$ cat src/rtl/pl_framing_pkg.sv
// Shared framing definitions for the PL TX path: Gen1/2 K-characters,
// the arbiter state encoding and the fixed DLLP payload length.
package pl_framing_pkg;

  localparam logic [7:0] K_STP = 8'hFB;
  localparam logic [7:0] K_SDP = 8'h5C;
  localparam logic [7:0] K_END = 8'hFD;
  localparam logic [7:0] K_EDB = 8'hFE;
  localparam logic [7:0] K_PAD = 8'hF7;

  localparam int DLLP_LEN = 6;

  typedef enum logic [1:0] {
    IDLE,
    TLP,
    FLUSH
  } tx_state_e;

endpackage

$ cat src/rtl/pl_tx_realign.sv
// TLP beat builder: one-byte carry realignment behind STP plus END/PAD
// insertion on the last beat, the flush beat and the EDB abort beat.
module pl_tx_realign
  import pl_framing_pkg::*;
#(
  parameter int BYTES = 64
) (
  input  logic [8*BYTES-1:0]     in_data,
  input  logic [$clog2(BYTES):0] nbytes,
  input  logic [7:0]             carry_in,
  input  logic                   first,
  input  logic                   last,
  input  logic                   flush,
  input  logic                   flush_carry,
  input  logic                   abort,
  output logic [8*BYTES-1:0]     out_data,
  output logic [BYTES-1:0]       out_dk,
  output logic [7:0]             carry_out
);

  always_comb begin
    out_data  = '0;
    out_dk    = '0;
    carry_out = carry_in;
    if (abort) begin
      for (int i = 0; i < BYTES; i++) out_data[8*i +: 8] = K_PAD;
      out_data[7:0] = K_EDB;
      out_dk        = '1;
    end else if (flush) begin
      for (int i = 0; i < BYTES; i++) out_data[8*i +: 8] = K_PAD;
      out_dk = '1;
      if (flush_carry) begin
        out_data[7:0]  = carry_in;
        out_dk[0]      = 1'b0;
        out_data[15:8] = K_END;
      end else begin
        out_data[7:0] = K_END;
      end
    end else begin
      // Every beat is shifted up one byte; the top input byte waits in the carry.
      out_data  = {in_data[8*BYTES-9:0], first ? K_STP : carry_in};
      out_dk[0] = first;
      carry_out = in_data[8*BYTES-1 -: 8];
      if (last) begin
        for (int i = 1; i < BYTES; i++) begin
          if (i == int'(nbytes) + 1) begin
            out_data[8*i +: 8] = K_END;
            out_dk[i]          = 1'b1;
          end else if (i > int'(nbytes) + 1) begin
            out_data[8*i +: 8] = K_PAD;
            out_dk[i]          = 1'b1;
          end
        end
      end
    end
  end

endmodule

$ cat src/rtl/pl_tx_packet_arbiter.sv
// TX framing arbiter sharing one lane bus between TLP and DLLP sources.
// Optional PL_TX_STATS_EN adds saturating tlp_count/dllp_count outputs.
module pl_tx_packet_arbiter
  import pl_framing_pkg::*;
#(
  parameter int BYTES        = 64,
  parameter int MAX_DLLP_RUN = 4
) (
  input  logic                   clk,
  input  logic                   rst,
  input  logic                   linkup,
  input  logic                   tlp_valid,
  output logic                   tlp_ready,
  input  logic [8*BYTES-1:0]     tlp_data,
  input  logic                   tlp_last,
  input  logic [$clog2(BYTES):0] tlp_nbytes,
  input  logic                   dllp_valid,
  output logic                   dllp_ready,
  input  logic [47:0]            dllp_data,
  output logic [8*BYTES-1:0]     pl_data,
  output logic [BYTES-1:0]       pl_dk,
  output logic                   pl_valid
`ifdef PL_TX_STATS_EN
  ,
  output logic [15:0]            tlp_count,
  output logic [15:0]            dllp_count
`endif
);

  localparam int RW = $clog2(MAX_DLLP_RUN + 1);

  tx_state_e          state;
  tx_state_e          tlp_next;
  logic [RW-1:0]      run_cnt;
  logic [7:0]         carry;
  logic               flush_carry;
  logic               tlp_win;
  logic               ends_here;
  logic [8*BYTES-1:0] rl_data;
  logic [BYTES-1:0]   rl_dk;
  logic [7:0]         rl_carry;
  logic [8*BYTES-1:0] dllp_beat;
  logic [BYTES-1:0]   dllp_dk;

  assign tlp_win    = tlp_valid && (!dllp_valid || run_cnt == RW'(MAX_DLLP_RUN));
  assign tlp_ready  = !rst && linkup &&
                      ((state == TLP && tlp_valid) || (state == IDLE && tlp_win));
  assign dllp_ready = !rst && linkup && dllp_valid && state == IDLE && !tlp_win;
  assign ends_here  = tlp_last && (int'(tlp_nbytes) <= BYTES - 2);
  assign tlp_next   = !tlp_last ? TLP : (ends_here ? IDLE : FLUSH);

  always_comb begin
    for (int i = 0; i < BYTES; i++) dllp_beat[8*i +: 8] = K_PAD;
    dllp_dk                              = '1;
    dllp_beat[7:0]                       = K_SDP;
    dllp_beat[8 +: 8*DLLP_LEN]           = dllp_data;
    dllp_beat[8*(DLLP_LEN+1) +: 8]       = K_END;
    dllp_dk[DLLP_LEN:1]                  = '0;
  end

  pl_tx_realign #(.BYTES(BYTES)) u_realign (
    .in_data    (tlp_data),
    .nbytes     (tlp_nbytes),
    .carry_in   (carry),
    .first      (state == IDLE),
    .last       (tlp_last),
    .flush      (state == FLUSH),
    .flush_carry(flush_carry),
    .abort      (state != IDLE && !linkup),
    .out_data   (rl_data),
    .out_dk     (rl_dk),
    .carry_out  (rl_carry)
  );

  always_ff @(posedge clk or posedge rst) begin
    if (rst) begin
      state       <= IDLE;
      run_cnt     <= '0;
      carry       <= '0;
      flush_carry <= 1'b0;
      pl_data     <= '0;
      pl_dk       <= '0;
      pl_valid    <= 1'b0;
    end else begin
      pl_data  <= '0;
      pl_dk    <= '0;
      pl_valid <= 1'b0;
      if (!tlp_valid) run_cnt <= '0;
      case (state)
        IDLE: begin
          if (tlp_ready) begin
            pl_data     <= rl_data;
            pl_dk       <= rl_dk;
            pl_valid    <= 1'b1;
            carry       <= rl_carry;
            flush_carry <= (int'(tlp_nbytes) == BYTES);
            run_cnt     <= '0;
            state       <= tlp_next;
          end else if (dllp_ready) begin
            pl_data  <= dllp_beat;
            pl_dk    <= dllp_dk;
            pl_valid <= 1'b1;
            if (tlp_valid) run_cnt <= run_cnt + RW'(1);
          end
        end
        TLP: begin
          if (!linkup) begin
            pl_data  <= rl_data;
            pl_dk    <= rl_dk;
            pl_valid <= 1'b1;
            state    <= IDLE;
          end else if (tlp_ready) begin
            pl_data     <= rl_data;
            pl_dk       <= rl_dk;
            pl_valid    <= 1'b1;
            carry       <= rl_carry;
            flush_carry <= (int'(tlp_nbytes) == BYTES);
            state       <= tlp_next;
          end
        end
        FLUSH: begin
          // The realigner picks EDB over the flush beat when the link dropped.
          pl_data  <= rl_data;
          pl_dk    <= rl_dk;
          pl_valid <= 1'b1;
          state    <= IDLE;
        end
        default: state <= IDLE;
      endcase
    end
  end

`ifdef PL_TX_STATS_EN
  logic tlp_end_evt;
  assign tlp_end_evt = (state != IDLE && !linkup) || (state == FLUSH) ||
                       (tlp_ready && ends_here);

  always_ff @(posedge clk or posedge rst) begin
    if (rst) begin
      tlp_count  <= '0;
      dllp_count <= '0;
    end else begin
      if (tlp_end_evt && tlp_count != 16'hFFFF) tlp_count <= tlp_count + 16'd1;
      if (dllp_ready && dllp_count != 16'hFFFF) dllp_count <= dllp_count + 16'd1;
    end
  end
`endif

endmodule

$ cat config.mk
export PLATFORM = asap7
export DESIGN_NAME = pl_tx_packet_arbiter
export DESIGN_NICKNAME = d
export VERILOG_FILES = /design/src/rtl/pl_framing_pkg.sv /design/src/rtl/pl_tx_realign.sv /design/src/rtl/pl_tx_packet_arbiter.sv
export SDC_FILE = /design/constraint.sdc
export NUM_CORES = 1
export LEC_CHECK = 0
export BUFFER_PORTS_ARGS = -buffer_cell BUFx2_ASAP7_75t_R
export CAP_MARGIN = 20
export CORE_AREA = 1 1 37.9 38.1
export CORNER = BC
export CTS_CLUSTER_SIZE = 30
export DETAILED_ROUTE_END_ITERATION = 16
export DIE_AREA = 0 0 38.9 39.1
export PLACE_DENSITY = 0.6
export SETUP_SLACK_MARGIN = 20.0
export SYNTH_ARGS = -nofsm -noshare
export SYNTH_HDL_FRONTEND = slang
export SYNTH_SLANG_ARGS = --single-unit
export TNS_END_PERCENT = 1
$ cat constraint.sdc
# times in ps, capacitances in fF
create_clock -name clk -period 937 [get_ports clk]
set_clock_uncertainty 10 [all_clocks]
set_input_delay 140.55 -clock clk [delete_from_list [all_inputs] [get_ports clk]]
set_output_delay 140.55 -clock clk [all_outputs]
set_load 1 [all_outputs]
=== Yosys cells after proc, flatten, opt, wreduce, memory -nomap -nowiden ===
Cells that the tools add are included.
W data, S select, Z words.

* Bits in registers: 591
* Bits of input ports: 573
* Output and inout bits: 579

* $add $sub $neg: 2
* Order comparisons: 64
* Eq/ne operators: 68
* Muxes and demuxes: 295
* Reduce and logical (&&, ||, !) cells: 20

{| class="wikitable"
|+ Operators by type and width
! kind !! number
|-
| $mux W512 || 6
|-
| $pmux W512 S3 || 1
|-
| $mux W8 || 132
|-
| $eq A7 B32 Y1 const A || 32
|-
| $gt A7 B32 Y1 const A || 32
|-
| $eq A6 B32 Y1 const A || 16
|-
| $gt A6 B32 Y1 const A || 16
|-
| $mux W504 || 1
|-
| $mux W64 || 6
|-
| $eq A5 B32 Y1 const A || 8
|-
| $gt A5 B32 Y1 const A || 8
|-
| $pmux W64 S3 || 1
|-
| $mux W1 || 133
|-
| $eq A4 B32 Y1 const A || 4
|-
| $gt A4 B32 Y1 const A || 4
|-
| $eq A3 B32 Y1 const A || 2
|-
| $gt A3 B32 Y1 const A || 2
|-
| $mux W63 || 1
|-
| $eq A2 B32 Y1 const A || 1
|-
| $gt A2 B32 Y1 const A || 1
|-
| $pmux W8 S2 || 1
|-
| $mux W3 || 5
|-
| $logic_and A1 B1 Y1 || 10
|-
| $add A7 B1 Y8 const B || 1
|-
| 17 further kinds || 25
|}

=== Depth between registers and ports, before layout ===
Gate-level depths: netlist of the first run.

* Depth in word-level cells: 10
* Mapped depth: 10

=== By module ===
From an unflattened synthesis of the first run, not the netlist that was laid out.

* Cells, all modules: 2913
* Area total of the unflattened synthesis: 412.439 um^2

{| class="wikitable"
|+ Modules (own cells, without submodules)
! module !! instances !! cells an instance !! area each (um^2)
|-
| pl_tx_packet_arbiter || 1 || 1950 || 325.338
|-
| pl_tx_realign || 1 || 963 || 87.101
|}

=== Worst setup path after synthesis of the first run ===
No wires, ideal clock.

* Kind: input-to-reg
* Start point: input rst
* End point: register pl_data[18]
* Library setup time: 14.7 ps
* Arrival time: 990.7 ps
* Data required time: 912.3 ps
* Path slack: -78.4 ps
* Cell stages on the path: 7
* Path buffers: 2
* Cells stage by stage: INVx1 > BUFx2 > BUFx2 > AND4x1 > AO21x1 > OA21x2 > OA21x2

* Cells in the longest elaborated chain, start to end: 8

{| class="wikitable"
|+ Ends and longest elaborated chain
! what !! RTL line !! source
|-
| start: declaration || pl_tx_packet_arbiter.sv:10 || <nowiki>input logic rst,</nowiki>
|-
| $logic_not A1 Y1 (no line) * || - ||
|-
| $logic_and A1 B1 Y1 * || pl_tx_packet_arbiter.sv:46, pl_tx_packet_arbiter.sv:48 ||
|-
| $logic_and A1 B1 Y1 (3 in series) || pl_tx_packet_arbiter.sv:48 || <nowiki>assign dllp_ready = !rst && linkup && dllp_valid && state == IDLE && !tlp_win;</nowiki>
|-
| $mux W512 || pl_tx_packet_arbiter.sv:99 || <nowiki>end else if (dllp_ready) begin</nowiki>
|-
| $mux W512 || pl_tx_packet_arbiter.sv:91 || <nowiki>if (tlp_ready) begin</nowiki>
|-
| $pmux W512 S3 * || pl_tx_packet_arbiter.sv:89 || <nowiki>case (state)</nowiki>
|-
| end signal: assignment || pl_tx_packet_arbiter.sv:92 || <nowiki>pl_data <= rl_data;</nowiki>
|-
| end signal: assignment || pl_tx_packet_arbiter.sv:100 || <nowiki>pl_data <= dllp_beat;</nowiki>
|-
| end signal: assignment || pl_tx_packet_arbiter.sv:108 || <nowiki>pl_data <= rl_data;</nowiki>
|-
| end: declaration || pl_tx_packet_arbiter.sv:20 || <nowiki>output logic [8*BYTES-1:0] pl_data,</nowiki>
|}

Every way passes the cells marked *; elsewhere a longest branch is shown, timed or not.
A chain may end at the register's enable or synchronous reset.

=== Final worst setup path of the first run ===
* Start point: input dllp_valid
* End point: output tlp_ready

* Cells in the longest elaborated chain, start to end: 6

{| class="wikitable"
|+ Ends and longest elaborated chain
! what !! RTL line !! source
|-
| start: declaration || pl_tx_packet_arbiter.sv:17 || <nowiki>input logic dllp_valid,</nowiki>
|-
| $logic_not A1 Y1 || pl_tx_packet_arbiter.sv:45 || <nowiki>assign tlp_win = tlp_valid && (!dllp_valid || run_cnt == RW'(MAX_DLLP_RUN));</nowiki>
|-
| $logic_or A1 B1 Y1 || pl_tx_packet_arbiter.sv:45 ||
|-
| $logic_and A1 B1 Y1 || pl_tx_packet_arbiter.sv:45 ||
|-
| $logic_and A1 B1 Y1 || pl_tx_packet_arbiter.sv:47 || <nowiki>((state == TLP && tlp_valid) || (state == IDLE && tlp_win));</nowiki>
|-
| $logic_or A1 B1 Y1 || pl_tx_packet_arbiter.sv:47 ||
|-
| $logic_and A1 B1 Y1 || pl_tx_packet_arbiter.sv:46 || <nowiki>assign tlp_ready = !rst && linkup &&</nowiki>
|-
| end: declaration || pl_tx_packet_arbiter.sv:13 || <nowiki>output logic tlp_ready,</nowiki>
|}

Every way passes these cells.

==> results.md, run 1 <==
* Status: finished clean
* Setup TNS at 0 ps
* DRT iter0 DRCs at about 770
* CP Capture Point: tlp_ready
* Max Clock Freq at 1.68 GHz
* CP Class: input pin to primary output
* Worst r2r path cells at 5
* Synthesis-to-layout area growth at 31.9%
* Post-route antenna net violation count at 0
* Die Width at 38.9 um
* Starting Density at 0.284
* Pwr dens at between 3000 and 4000 mW/mm^2
* Worst-path clk slew at 16 ps
* Ranking of synthesized cells by area: DFFASRHQNx1 (58%), OA21x2 (9.8%), INVx1 (7.1%)
* #FFs+latches synth at 591
* Final WL at 17,500 um
* Routed vias at 32,600
* Static leakage at 235 nW
* CTS Hold Bufs at 0
* # IOs at roughly 1,200
* Diode count at 0
* Post-synth top area share at 0.579
* Worst-Margin Slew at 291 ps
* Inserted Clock Buffers at 34
* Syn avg cell area at 0.152 sq um
* Pwr Total at approximately 1.9 mW
* Port buffer count at 1,151
* Share of layout cells above drive strength 1 at 0.446
* WL M2 at 5840 um
* Synthesis Warnings at 1
* First-pass GRT wire length at 22,800 um
* Core Area at 0.00136 sq mm
* Slew Limit Fails at 0
* Vias in the first global route at 28,200
* Tcrit/Tclk final at 0.635
* Worst skew pair latency at 75 ps
* Layout Nets at 4,758
* Ys flop type: DFFASRHQNx1
* Post-CTS Setup Repair Bufs at 0
* Post-cts resize count at 0
* Worst setup startpoint: dllp_valid
* Worst-case clock buffer depth at 3
* Mapped cell area at 387 sq um
* DR WL/cell at 3.84 um
* Crit Path Max Fanout at 44
* Worst hold slack at 30.7 ps
* Peak VDD IR at 0.00175 V
* Final setup violation count at 0
* Pin count of the biggest net entering global routing at 127
* Cell variety after synth at 50
* CTS tree: done
* Fraction of registers with async set/reset at 1.00
* Root buf cell: BUFx8
* CP Launch Type: input pin
* Die height at 39.1 um
* Post-Place Cells at 4,492
* Worst R2R Start: state[0]$_DFF_PP0_
* Sink Count at 591
* Tightest Hold Check Type: flip-flop to flip-flop
* Final cell count without fillers at 4,552
* Full die area at 0.00152 sq mm
* CTS H-tree lvls at 2
* M4 wire len at around 2700 um
* Sequential-to-total area share from yosys stat at 0.579
* R2r setup slk at 357 ps
* Max-Cap Viols at 0
* Worst EP arrival at 444 ps
* Std-Cell Rows at 137
* Global-route usage over all layers at 0.133
* Hpwl dp at 14,000 um
* Mapped Cells at around 2,500
* # DRC at 0
* RR Endpoint: pl_dk[33]$_DFF_PP0_
* Via/cell ratio at slightly above 7
* Hold Fails Final Rpt at 0
* Routability cong. at between 0.6 and 0.7
* Critical Path RT at 786 ps
* CP endpoint kind: primary output
* Post-synth top area cell: DFFASRHQNx1
* Unrepaired setup endpoints after global routing: false
* Slew HR at 0.0914
* Wire length on M3 at 7440 um
* Gr ovfl total at 0
* DRT Pass-1 Iters at 5
* Period minus WS final at slightly below 600 ps
## cells in the mapped netlist, types with 6 or more instances
cell type / n
OA21x2: 370
INVx1: 629
AOI21x1: 41
OR4x1: 19
AO221x1: 20
XNOR2x2: 9
OA211x2: 43
AND2x2: 104
OA22x2: 11
BUFx6f: 10
OR2x2: 51
OAI21x1: 11
DFFASRHQNx1: 591
BUFx3: 26
AO32x1: 65
AO21x1: 140
AO22x1: 6
NOR2x1: 19
AO211x2: 11
OR3x1: 52
BUFx2: 119
AND4x1: 28
NAND2x1: 64
AND3x1: 37
AO31x2: 19
## worst max-delay path, stage by stage
cell and delay (ps):
BUFx2 29, OA31x2 66, AO21x2 78, INVx3 67, BUFx2 35
## per-layer routing
| layer | vias to the layer above | part of all wire | GRT usage |
|---|---|---|---|
| M1 | 10800 | - | - |
| M2 | 18000 | 0.33 | 0.274 |
| M3 | 2922 | 0.43 | 0.240 |
| M4 | 809 | 0.16 | 0.0837 |
| M5 | 26 | 0.085 | 0.0637 |
| M6 | 2 | 0.00017 | 0 |
| M7 | - | 0 | 0 |
## registers in the layout, summed over array words and instances (netlist names)
signal / flops
state: 2
pl_data: 512
run_cnt: 3
carry: 8
pl_dk: 64
flush_carry: 1
pl_valid: 1
## how the worst min path moves through the flow
stage                      endpoint  cells past startpoint                 start  slack, ps
2_1_floorplan  pl_data[5]$_DFF_PP0_                      1  carry[5]$_DFFE_PP0P_         30
4_1_cts        pl_data[7]$_DFF_PP0_                      1  carry[7]$_DFFE_PP0P_         32
5_1_grt        pl_data[3]$_DFF_PP0_                      1  carry[3]$_DFFE_PP0P_         31
6_report       pl_data[7]$_DFF_PP0_                      1  carry[7]$_DFFE_PP0P_         31
3_5_place_dp   pl_data[7]$_DFF_PP0_                      1  carry[7]$_DFFE_PP0P_         31
3_3_place_gp   pl_data[5]$_DFF_PP0_                      1  carry[5]$_DFFE_PP0P_         31
## power breakdown
group	internal, mW	switching (mW)
Combinational	0.215	0.250
Sequential	0.705	0.0246
Clock	0.398	0.352
## kinds of logic after synthesis
family,share of synthesized area
simple gates,0.0954
compound gates,0.218
buf+inv,0.104
flops,0.579
other cells,0.000113
xor+xnor,0.00373
## cell usage in the layout (no fill, tap or decap), drive strengths merged, types with 29 or more instances in the layout
| master | instances |
|---|---|
| OR2 | 51 |
| AND3 | 38 |
| DFFASRHQN | 591 |
| AND2 | 107 |
| AO32 | 65 |
| OR3 | 54 |
| BUF | 1223 |
| OA211 | 43 |
| TIEHI | 591 |
| OA21 | 370 |
| AO21 | 144 |
| AOI21 | 41 |
| AND4 | 29 |
| INV | 637 |
| NAND2 | 66 |
## final cells by class
class	instances	area, sq um
clock buffers	55	13.3
clock inverters	5	1.01
multi-input cells	1165	123
tie cells	591	25.9
well taps	343	10.0
repair buffers	1168	85.8
fillers	6883	852
inverters	634	27.9
flip-flops and latches	591	224
## metrics by stage
stage | utilization | setup slack, ps | area, sq um
final | 0.375 | 342 | 511
after global routing | 0.375 | 330 | 511
after CTS | 0.375 | 341 | 511
after detailed placement | 0.364 | 283 | 496
after global placement | 0.364 | 289 | 496
after floorplan | - | 161 | 413
No activity file was read; power rests on OpenSTA's default activity.
==> run 2, diff against run 1 <==
- CORE_AREA: 1 1 37.9 38.1 -> 1 1 38.2 38.4
- DIE_AREA: 0 0 38.9 39.1 -> 0 0 39.2 39.4
- PLACE_DENSITY: 0.6 -> 0.58
- clock period: 937 -> 580 ps (I/O delays scaled with it)
==> run 2 against run 1 <==
Effect of this change:
- final area increased by 0.38%
- register-to-register slack got worse by 230 ps
- critical path type is now flip-flop to flip-flop
- combinational power increased by 62%
- core utilization decreased by 0.46 points
- global-route usage increased by 0.068 points
- clock power increased by 68%
- via count increased by 0.21%
- largest power group unchanged
- sequential share of layout area decreased by 0.16 points
- hold slack got worse by 22 ps
- critical path depth increased by 3
==> results.md, run 2 (synthesized netlist as in run 1, its figures left out) <==
* Vias in the first global route at 28,400 (+0.64%)
* Full die area at 0.00154 sq mm (+1.5%)
* Post-CTS Setup Repair Bufs at 0 (unchanged)
* # IOs at 1,152 (unchanged)
* Worst-path clk slew at 19 ps (+3 ps)
* Final setup violation count at 0 (unchanged)
* Port buffer count at 1,151 (unchanged)
* Gr ovfl total at 0 (unchanged)
* Static leakage at 236 nW (+0.68%)
* # DRC at 0 (unchanged)
* M4 usage at 0.0892 (+0.00553)
* Tcrit/Tclk final at 0.780
* Routability cong. at 0.599 (-1.6%)
* CP Launch Type: flip-flop
* Die height at 39.4 um (+0.77%)
* CP endpoint kind: flip-flop
* DR WL/cell at 3.91 um (+1.8%)
* Tightest Hold Check Type: input pin to flip-flop
* Pwr dens at 6230 mW/mm^2 (+64%)
* Area of the multi-input gates at 123 sq um (unchanged)
* Crit Path Max Fanout at 106 (+140%)
* Global-route usage over all layers at 0.133 (+0.000679)
* Largest Register: pl_data
* Period minus WS final at between 400 and 500 ps
* Final WL at 17,900 um (+2.1%)
* Pin count of the biggest net entering global routing at 107 (-16%)
* Register area at 224 sq um (unchanged)
* Inserted Clock Buffers at 35 (+2.9%)
* Diode count at 0 (unchanged)
* Die Width at 39.2 um (+0.77%)
* Busiest grt layer: M2
* Commonest cells after routing, fill and taps aside: BUFx2 (1,153), INVx1 (628), DFFASRHQNx1 (591), TIEHIx1 (591), OA21x2 (370)
* Max Clock Freq at 2.21 GHz
* Worst skew pair latency at 76 ps (about the same)
* Worst hold slack at 8.65 ps (-22.1 ps)
* WL M2 at 5780 um (-0.96%)
* DRT iter0 DRCs at 756 (-1.4%)
* Layout Nets at 4,767 (+0.19%)
* Starting Density at 0.280 (-0.00452)
* CTS Hold Bufs at 0 (unchanged)
* M4 wire len at 2960 um (+8.6%)
* Core Area at 0.00138 sq mm (+1.6%)
* Wire length on M3 at 7630 um (+2.4%)
* Critical Path RT at 638 ps (-148 ps)
* CTS tree: done
* CTS H-tree lvls at 2 (unchanged)
* Sink Count at 591 (unchanged)
* Synthesis-to-layout area growth at 32.4%
* First-pass GRT wire length at 23,200 um (+1.9%)
* Worst-case clock buffer depth at 3 (unchanged)
* Routed vias at 32,600 (+0.21%)
* Slew Limit Fails at 0 (unchanged)
* Largest register FFs at 512 (unchanged)
* CP Class: flip-flop to flip-flop
* Biggest regs: pl_data x512, pl_dk x64, carry x8
* Hpwl dp at 14,300 um (+2.2%)
* Unrepaired setup endpoints after global routing: false
* Via/cell ratio at 7.15 (about the same)
* Routing usage on M3 at 0.241 (+0.000844)
* Root buf cell: BUFx8
* DRT Pass-1 Iters at 7 (+2)
* Post-route antenna net violation count at 0 (unchanged)
* Post-cts resize count at 0 (unchanged)
* Peak VDD IR at 0.00336 V (+92%)
* Worst-Margin Slew at 255 ps (-35.8 ps)
* Share of layout cells above drive strength 1 at 0.448 (+0.00144)
* Max-Cap Viols at 0 (unchanged)
* Hold Fails Final Rpt at 0 (unchanged)
* Slew HR at 0.203 (+0.112)
* Setup TNS at 0 ps (unchanged)
* Status: finished clean
* Fillcell total at 7,075 (+2.8%)
* Worst EP arrival at 511 ps (+66 ps)
* GR Layer Usage M2 at 0.271 (-0.00260)
* Most common cell after layout, fill and taps aside: BUFx2
* Std-Cell Rows at 138 (+0.73%)
[run 2: changes by cell type in the layout (fill, tap and decap cells not counted), moves of 2 or more]
cell	before	now
BUFx3	10	17
INVx3	4	8
BUFx12	6	4
BUFx8	9	11
CKINVDCx8	0	2
INVx5	0	3
BUFx2	1161	1153
[run 2: worst paths after layout]
path                       slack (ps)                      to            startpoint  cells past startpoint
max                               128  pl_data[273]$_DFF_PP0_    state[1]$_DFF_PP0_                      8
min                                 9  pl_data[232]$_DFF_PP0_         tlp_data[224]                      2
max reg2reg                       128  pl_data[273]$_DFF_PP0_    state[1]$_DFF_PP0_                      8
min reg2reg                        25    pl_data[6]$_DFF_PP0_  carry[6]$_DFFE_PP0P_                      1
max in group asynchronous         264   pl_data[86]$_DFF_PP0_                   rst                      5
min in group asynchronous          16   pl_data[16]$_DFF_PP0_                   rst                      2
[run 2: cell type report]
type / instances / share of cell area
clock inverter: 15 / 0.00481
multi-input combinational: 1165 / 0.239
tie: 591 / 0.0504
clock buffer: 48 / 0.0253
tap: 346 / 0.0197
timing repair buffer: 1176 / 0.169
sequential: 591 / 0.437
inverter: 634 / 0.0545
[run 2: power by group]
| group | switching [mW] | total (mW) | internal, mW | leakage, nW |
|---|---|---|---|---|
| clock | 0.612 | 1.26 | 0.650 | 14.2 |
| sequential | 0.0403 | 1.18 | 1.14 | 62.3 |
| combinational | 0.405 | 0.753 | 0.347 | 160 |
[run 2: routing by layer]
metal,share of wire,vias to the layer above
M1,-,10800
M2,0.32,18000
M3,0.43,2986
M4,0.17,812
M5,0.083,8
M6,0.00090,10
M7,0,-
[run 2: through the flow]
stage | util | cells | setup WS [ps] | power [mW] | area (sq um)
after detailed placement | 0.359 | 4503 | 93.0 | 1.96 | 497
after CTS | 0.370 | 4566 | 129 | 3.20 | 513
after global placement | 0.359 | 4503 | 98.8 | 1.95 | 497
after global routing | 0.370 | 4566 | 118 | 3.29 | 513
after floorplan | - | 3137 | 43.3 | 1.65 | 413
final | 0.370 | 4566 | 128 | 3.19 | 513
[run 2: critical path: stages, from the launching register on]
cell,delay (ps)
DFFASRHQNx1,69
NAND2x1,20
BUFx3,35
AO21x1,26
BUFx3,23
NAND2x2,46
INVx6,50
BUFx6f,42
OA211x2,55
==> run 3, diff against run 2 <==
- ABC_AREA: default -> 1
- CORE_AREA: 1 1 38.2 38.4 -> 1 1 38.4 38.6
- DIE_AREA: 0 0 39.2 39.4 -> 0 0 39.4 39.6
- PLACE_DENSITY: 0.58 -> 0.6
- clock period: 580 -> 390 ps (I/O delays scaled with it)
==> run 3 against run 2 <==
Effect of this change:
- via count increased by 17%
- final area up 19%
- flip-flop and latch count is the same
- critical path type unchanged
==> results.md, run 3 <==
* Status: finished clean
* CP Capture Point: pl_data[343]$_DFF_PP0_
* # IOs at 1,152 (unchanged)
* Tightest Hold Check Type: input pin to flip-flop
* Routability cong. at 0.631 (+5.3%)
* Die height at 39.6 um (+0.51%)
* Core Util, Final at 0.439 (+0.0685)
* Share of layout cells above drive strength 1 at 0.485 (+0.0376)
* Placed Area at 515 sq um (+3.5%)
* CP Launch Type: flip-flop
* Unrepaired setup endpoints after global routing: true
* Mapped cell area at 398 sq um (+2.7%)
* Routed vias at 38,200 (+17%)
* First-pass GRT wire length at 24,500 um (+5.7%)
* Vias in the first global route at 34,200 (+20%)
* Port buffer count at 1,151 (unchanged)
* Core Area at 0.00139 sq mm (+0.58%)
* #FFs+latches synth at 591 (unchanged)
* CTS H-tree lvls at 2 (unchanged)
* DR WL/cell at 3.05 um (-22%)
* Worst-case clock buffer depth at 3 (unchanged)
* Final WL at 18,400 um (+2.8%)
* Die Width at 39.4 um (+0.51%)
* Worst skew pair latency at 74 ps (-2 ps)
* Root buf cell: BUFx8
* DRT Pass-1 Iters at 4 (-3)
* Critical Path, Cell by Cell: BUFx3, INVx2, NOR2x1, INVx1, NAND2x2, INVx2, AND2x2, NAND2x2, NAND2x2, NAND2x2, OR2x2
* Most instantiated cells after synthesis: INVx1 (824), DFFASRHQNx1 (591), AOI21x1 (247)
* Slew HR at 0.354 (+0.151)
* CTS tree: done
* Cell variety after synth at 39 (-22%)
* Final setup violation count at 0 (unchanged)
* R2r setup slk at 30 ps (-98 ps)
* Global-route usage over all layers at 0.136 (+0.00303)
* Sequential-to-total area share from yosys stat at 0.564 (-0.0150)
* Worst setup startpoint: state[0]$_DFF_PP0_
* Full die area at 0.00156 sq mm (+1.0%)
* Worst EP arrival at 408 ps (-103 ps)
* Post-route antenna net violation count at 0 (unchanged)
* Tcrit/Tclk final at 0.924 (+0.145)
* Worst R2R Start: state[0]$_DFF_PP0_
* DRT iter0 DRCs at 663 (-12%)
* Hold Fails Final Rpt at 0 (unchanged)
* CP endpoint kind: flip-flop
* Most frequent CP cell: NAND2x2
* Crit Path Max Fanout at 12 (-89%)
* Period minus WS final at 361 ps (-91.7 ps)
* RR Endpoint: pl_data[343]$_DFF_PP0_
* # DRC at 0 (unchanged)
* Slowest-stage cell, CP: DFFASRHQNx1
* Pwr dens at 14,200 mW/mm^2 (+130%)
* Layout Nets at 6,220 (+30%)
* Std-Cell Rows at 138 (unchanged)
* Mapped Cells at 2,798 (+9.9%)
* Worst-path clk slew at 14 ps (-5 ps)
* Pin count of the biggest net entering global routing at 82 (-23%)
* Most common cell after layout, fill and taps aside: BUFx2
* Max Clock Freq at 2.77 GHz (+25%)
* Worst r2r path cells at 11 (+3)
* Peak VDD IR at 0.00715 V (+110%)
* Syn avg cell area at 0.142 sq um (-6.5%)
* Fin area at 611 sq um (+19%)
* Via/cell ratio at 6.35 (-11%)
* Hpwl dp at 14,700 um (+2.9%)
* Starting Density at 0.285 (+0.00580)
* Max-Cap Viols at 0 (unchanged)
* Worst-Margin Slew at 207 ps (-48.3 ps)
* Post-synth top area cell: DFFASRHQNx1
* Synthesis Warnings at 1 (unchanged)
* Biggest regs: pl_data x512, pl_dk x64, carry x8
* Sink Count at 591 (unchanged)
* Largest register FFs at 512 (unchanged)
* Inserted Clock Buffers at 34 (-2.9%)
* Fraction of registers with async set/reset at 1.00 (unchanged)
* Slew Limit Fails at 0 (unchanged)
* Crit-path max cell delay at 49 ps (-20 ps)
* Setup TNS at 0 ps (unchanged)
* Min-delay src: tlp_data[73]
* Ranking of synthesized cells by area: DFFASRHQNx1 (56%), INVx1 (9.1%), AOI21x1 (7.2%)
* CP Class: flip-flop to flip-flop
* Largest Register: pl_data
* Synthesis-to-layout area growth at 53.7%
* Static leakage at 283 nW (+20%)
* Diode count at 0 (unchanged)
* Post-synth top area share at 0.564 (-0.0150)
* Commonest cells after routing, fill and taps aside: BUFx2 (2,282), INVx1 (820), DFFASRHQNx1 (591), TIEHIx1 (591), AOI21x1 (247)
* Critical Path RT at 437 ps (-201 ps)
* Gr ovfl total at 0 (unchanged)
* Ys flop type: DFFASRHQNx1
* Most common cell in the netlist: INVx1
* Worst hold slack at 5.76 ps (-2.89 ps)
* Fillcell total at 7,006 (-0.98%)
## run 3: final cells by class
type / instances / area, sq um / area share
multi-input combinational: 1248 / 127 / 0.208
sequential: 591 / 224 / 0.367
tap: 346 / 10.1 / 0.0165
inverter: 839 / 37.2 / 0.0609
clock inverter: 8 / 0.714 / 0.00117
timing repair buffer: 2342 / 173 / 0.283
clock buffer: 53 / 13.4 / 0.0219
tie: 591 / 25.9 / 0.0423
## run 3: logic make-up after synthesis
kind of cell	Yosys count	synth area share
AOI/OAI and AO/OA	724	0.194
xor gates and xnor gates	4	0.00161
buffers and inverters	958	0.117
DFF	591	0.564
other	1	0.000110
and+or+nand+nor	520	0.124
## run 3: how the worst min path moves through the flow
stage / to / depth (start not counted)
after floorplan: flush_carry$_DFFE_PP0P_ / 2
after global placement: pl_data[7]$_DFF_PP0_ / 2
after detailed placement: pl_data[7]$_DFF_PP0_ / 2
after CTS: pl_data[435]$_DFF_PP0_ / 3
after global routing: pl_data[77]$_DFF_PP0_ / 4
final: pl_data[81]$_DFF_PP0_ / 3
## run 3: through the flow
step | worst slack, ps | power (mW) | std cells
2_1_floorplan | 40.1 | 5.10 | 3388
3_3_place_gp | 10.6 | 6.45 | 4830
3_5_place_dp | 3.33 | 6.47 | 4830
4_1_cts | 22.0 | 8.61 | 5875
5_1_grt | 11.7 | 8.95 | 6018
6_report | 29.5 | 8.68 | 6018
## run 3: critical path, delay by kind of cell (launching register included)
kind	cells	cell delay [ps]
flip-flops	1	49
AND/OR/NAND/NOR	7	185
buffers and inverters	4	86
## run 3: routing by layer
layer / vias up / wire [um] / track usage
M1: 13400 / - / -
M3: 3345 / 8560 / 0.269
M7: - / 0 / 0
M2: 20600 / 5870 / 0.274
M4: 803 / 2730 / 0.0765
M5: 6 / 1220 / 0.0535
M6: 0 / 1 / 0
## run 3: what timing repair did
action / in CTS / in global routing
setup buffers: 3 / 0
setup endpoints to repair: 62 / 52
gates resized for setup: 2 / 2
endpoints found under the hold margin: 545 / 103
hold buffers: 981 / 143
## run 3: where the power goes
group          switching (mW)  total (mW)  internal, mW
combinational            2.12        3.94          1.83
sequential              0.229        2.92          2.69
clock                   0.857        1.82         0.964
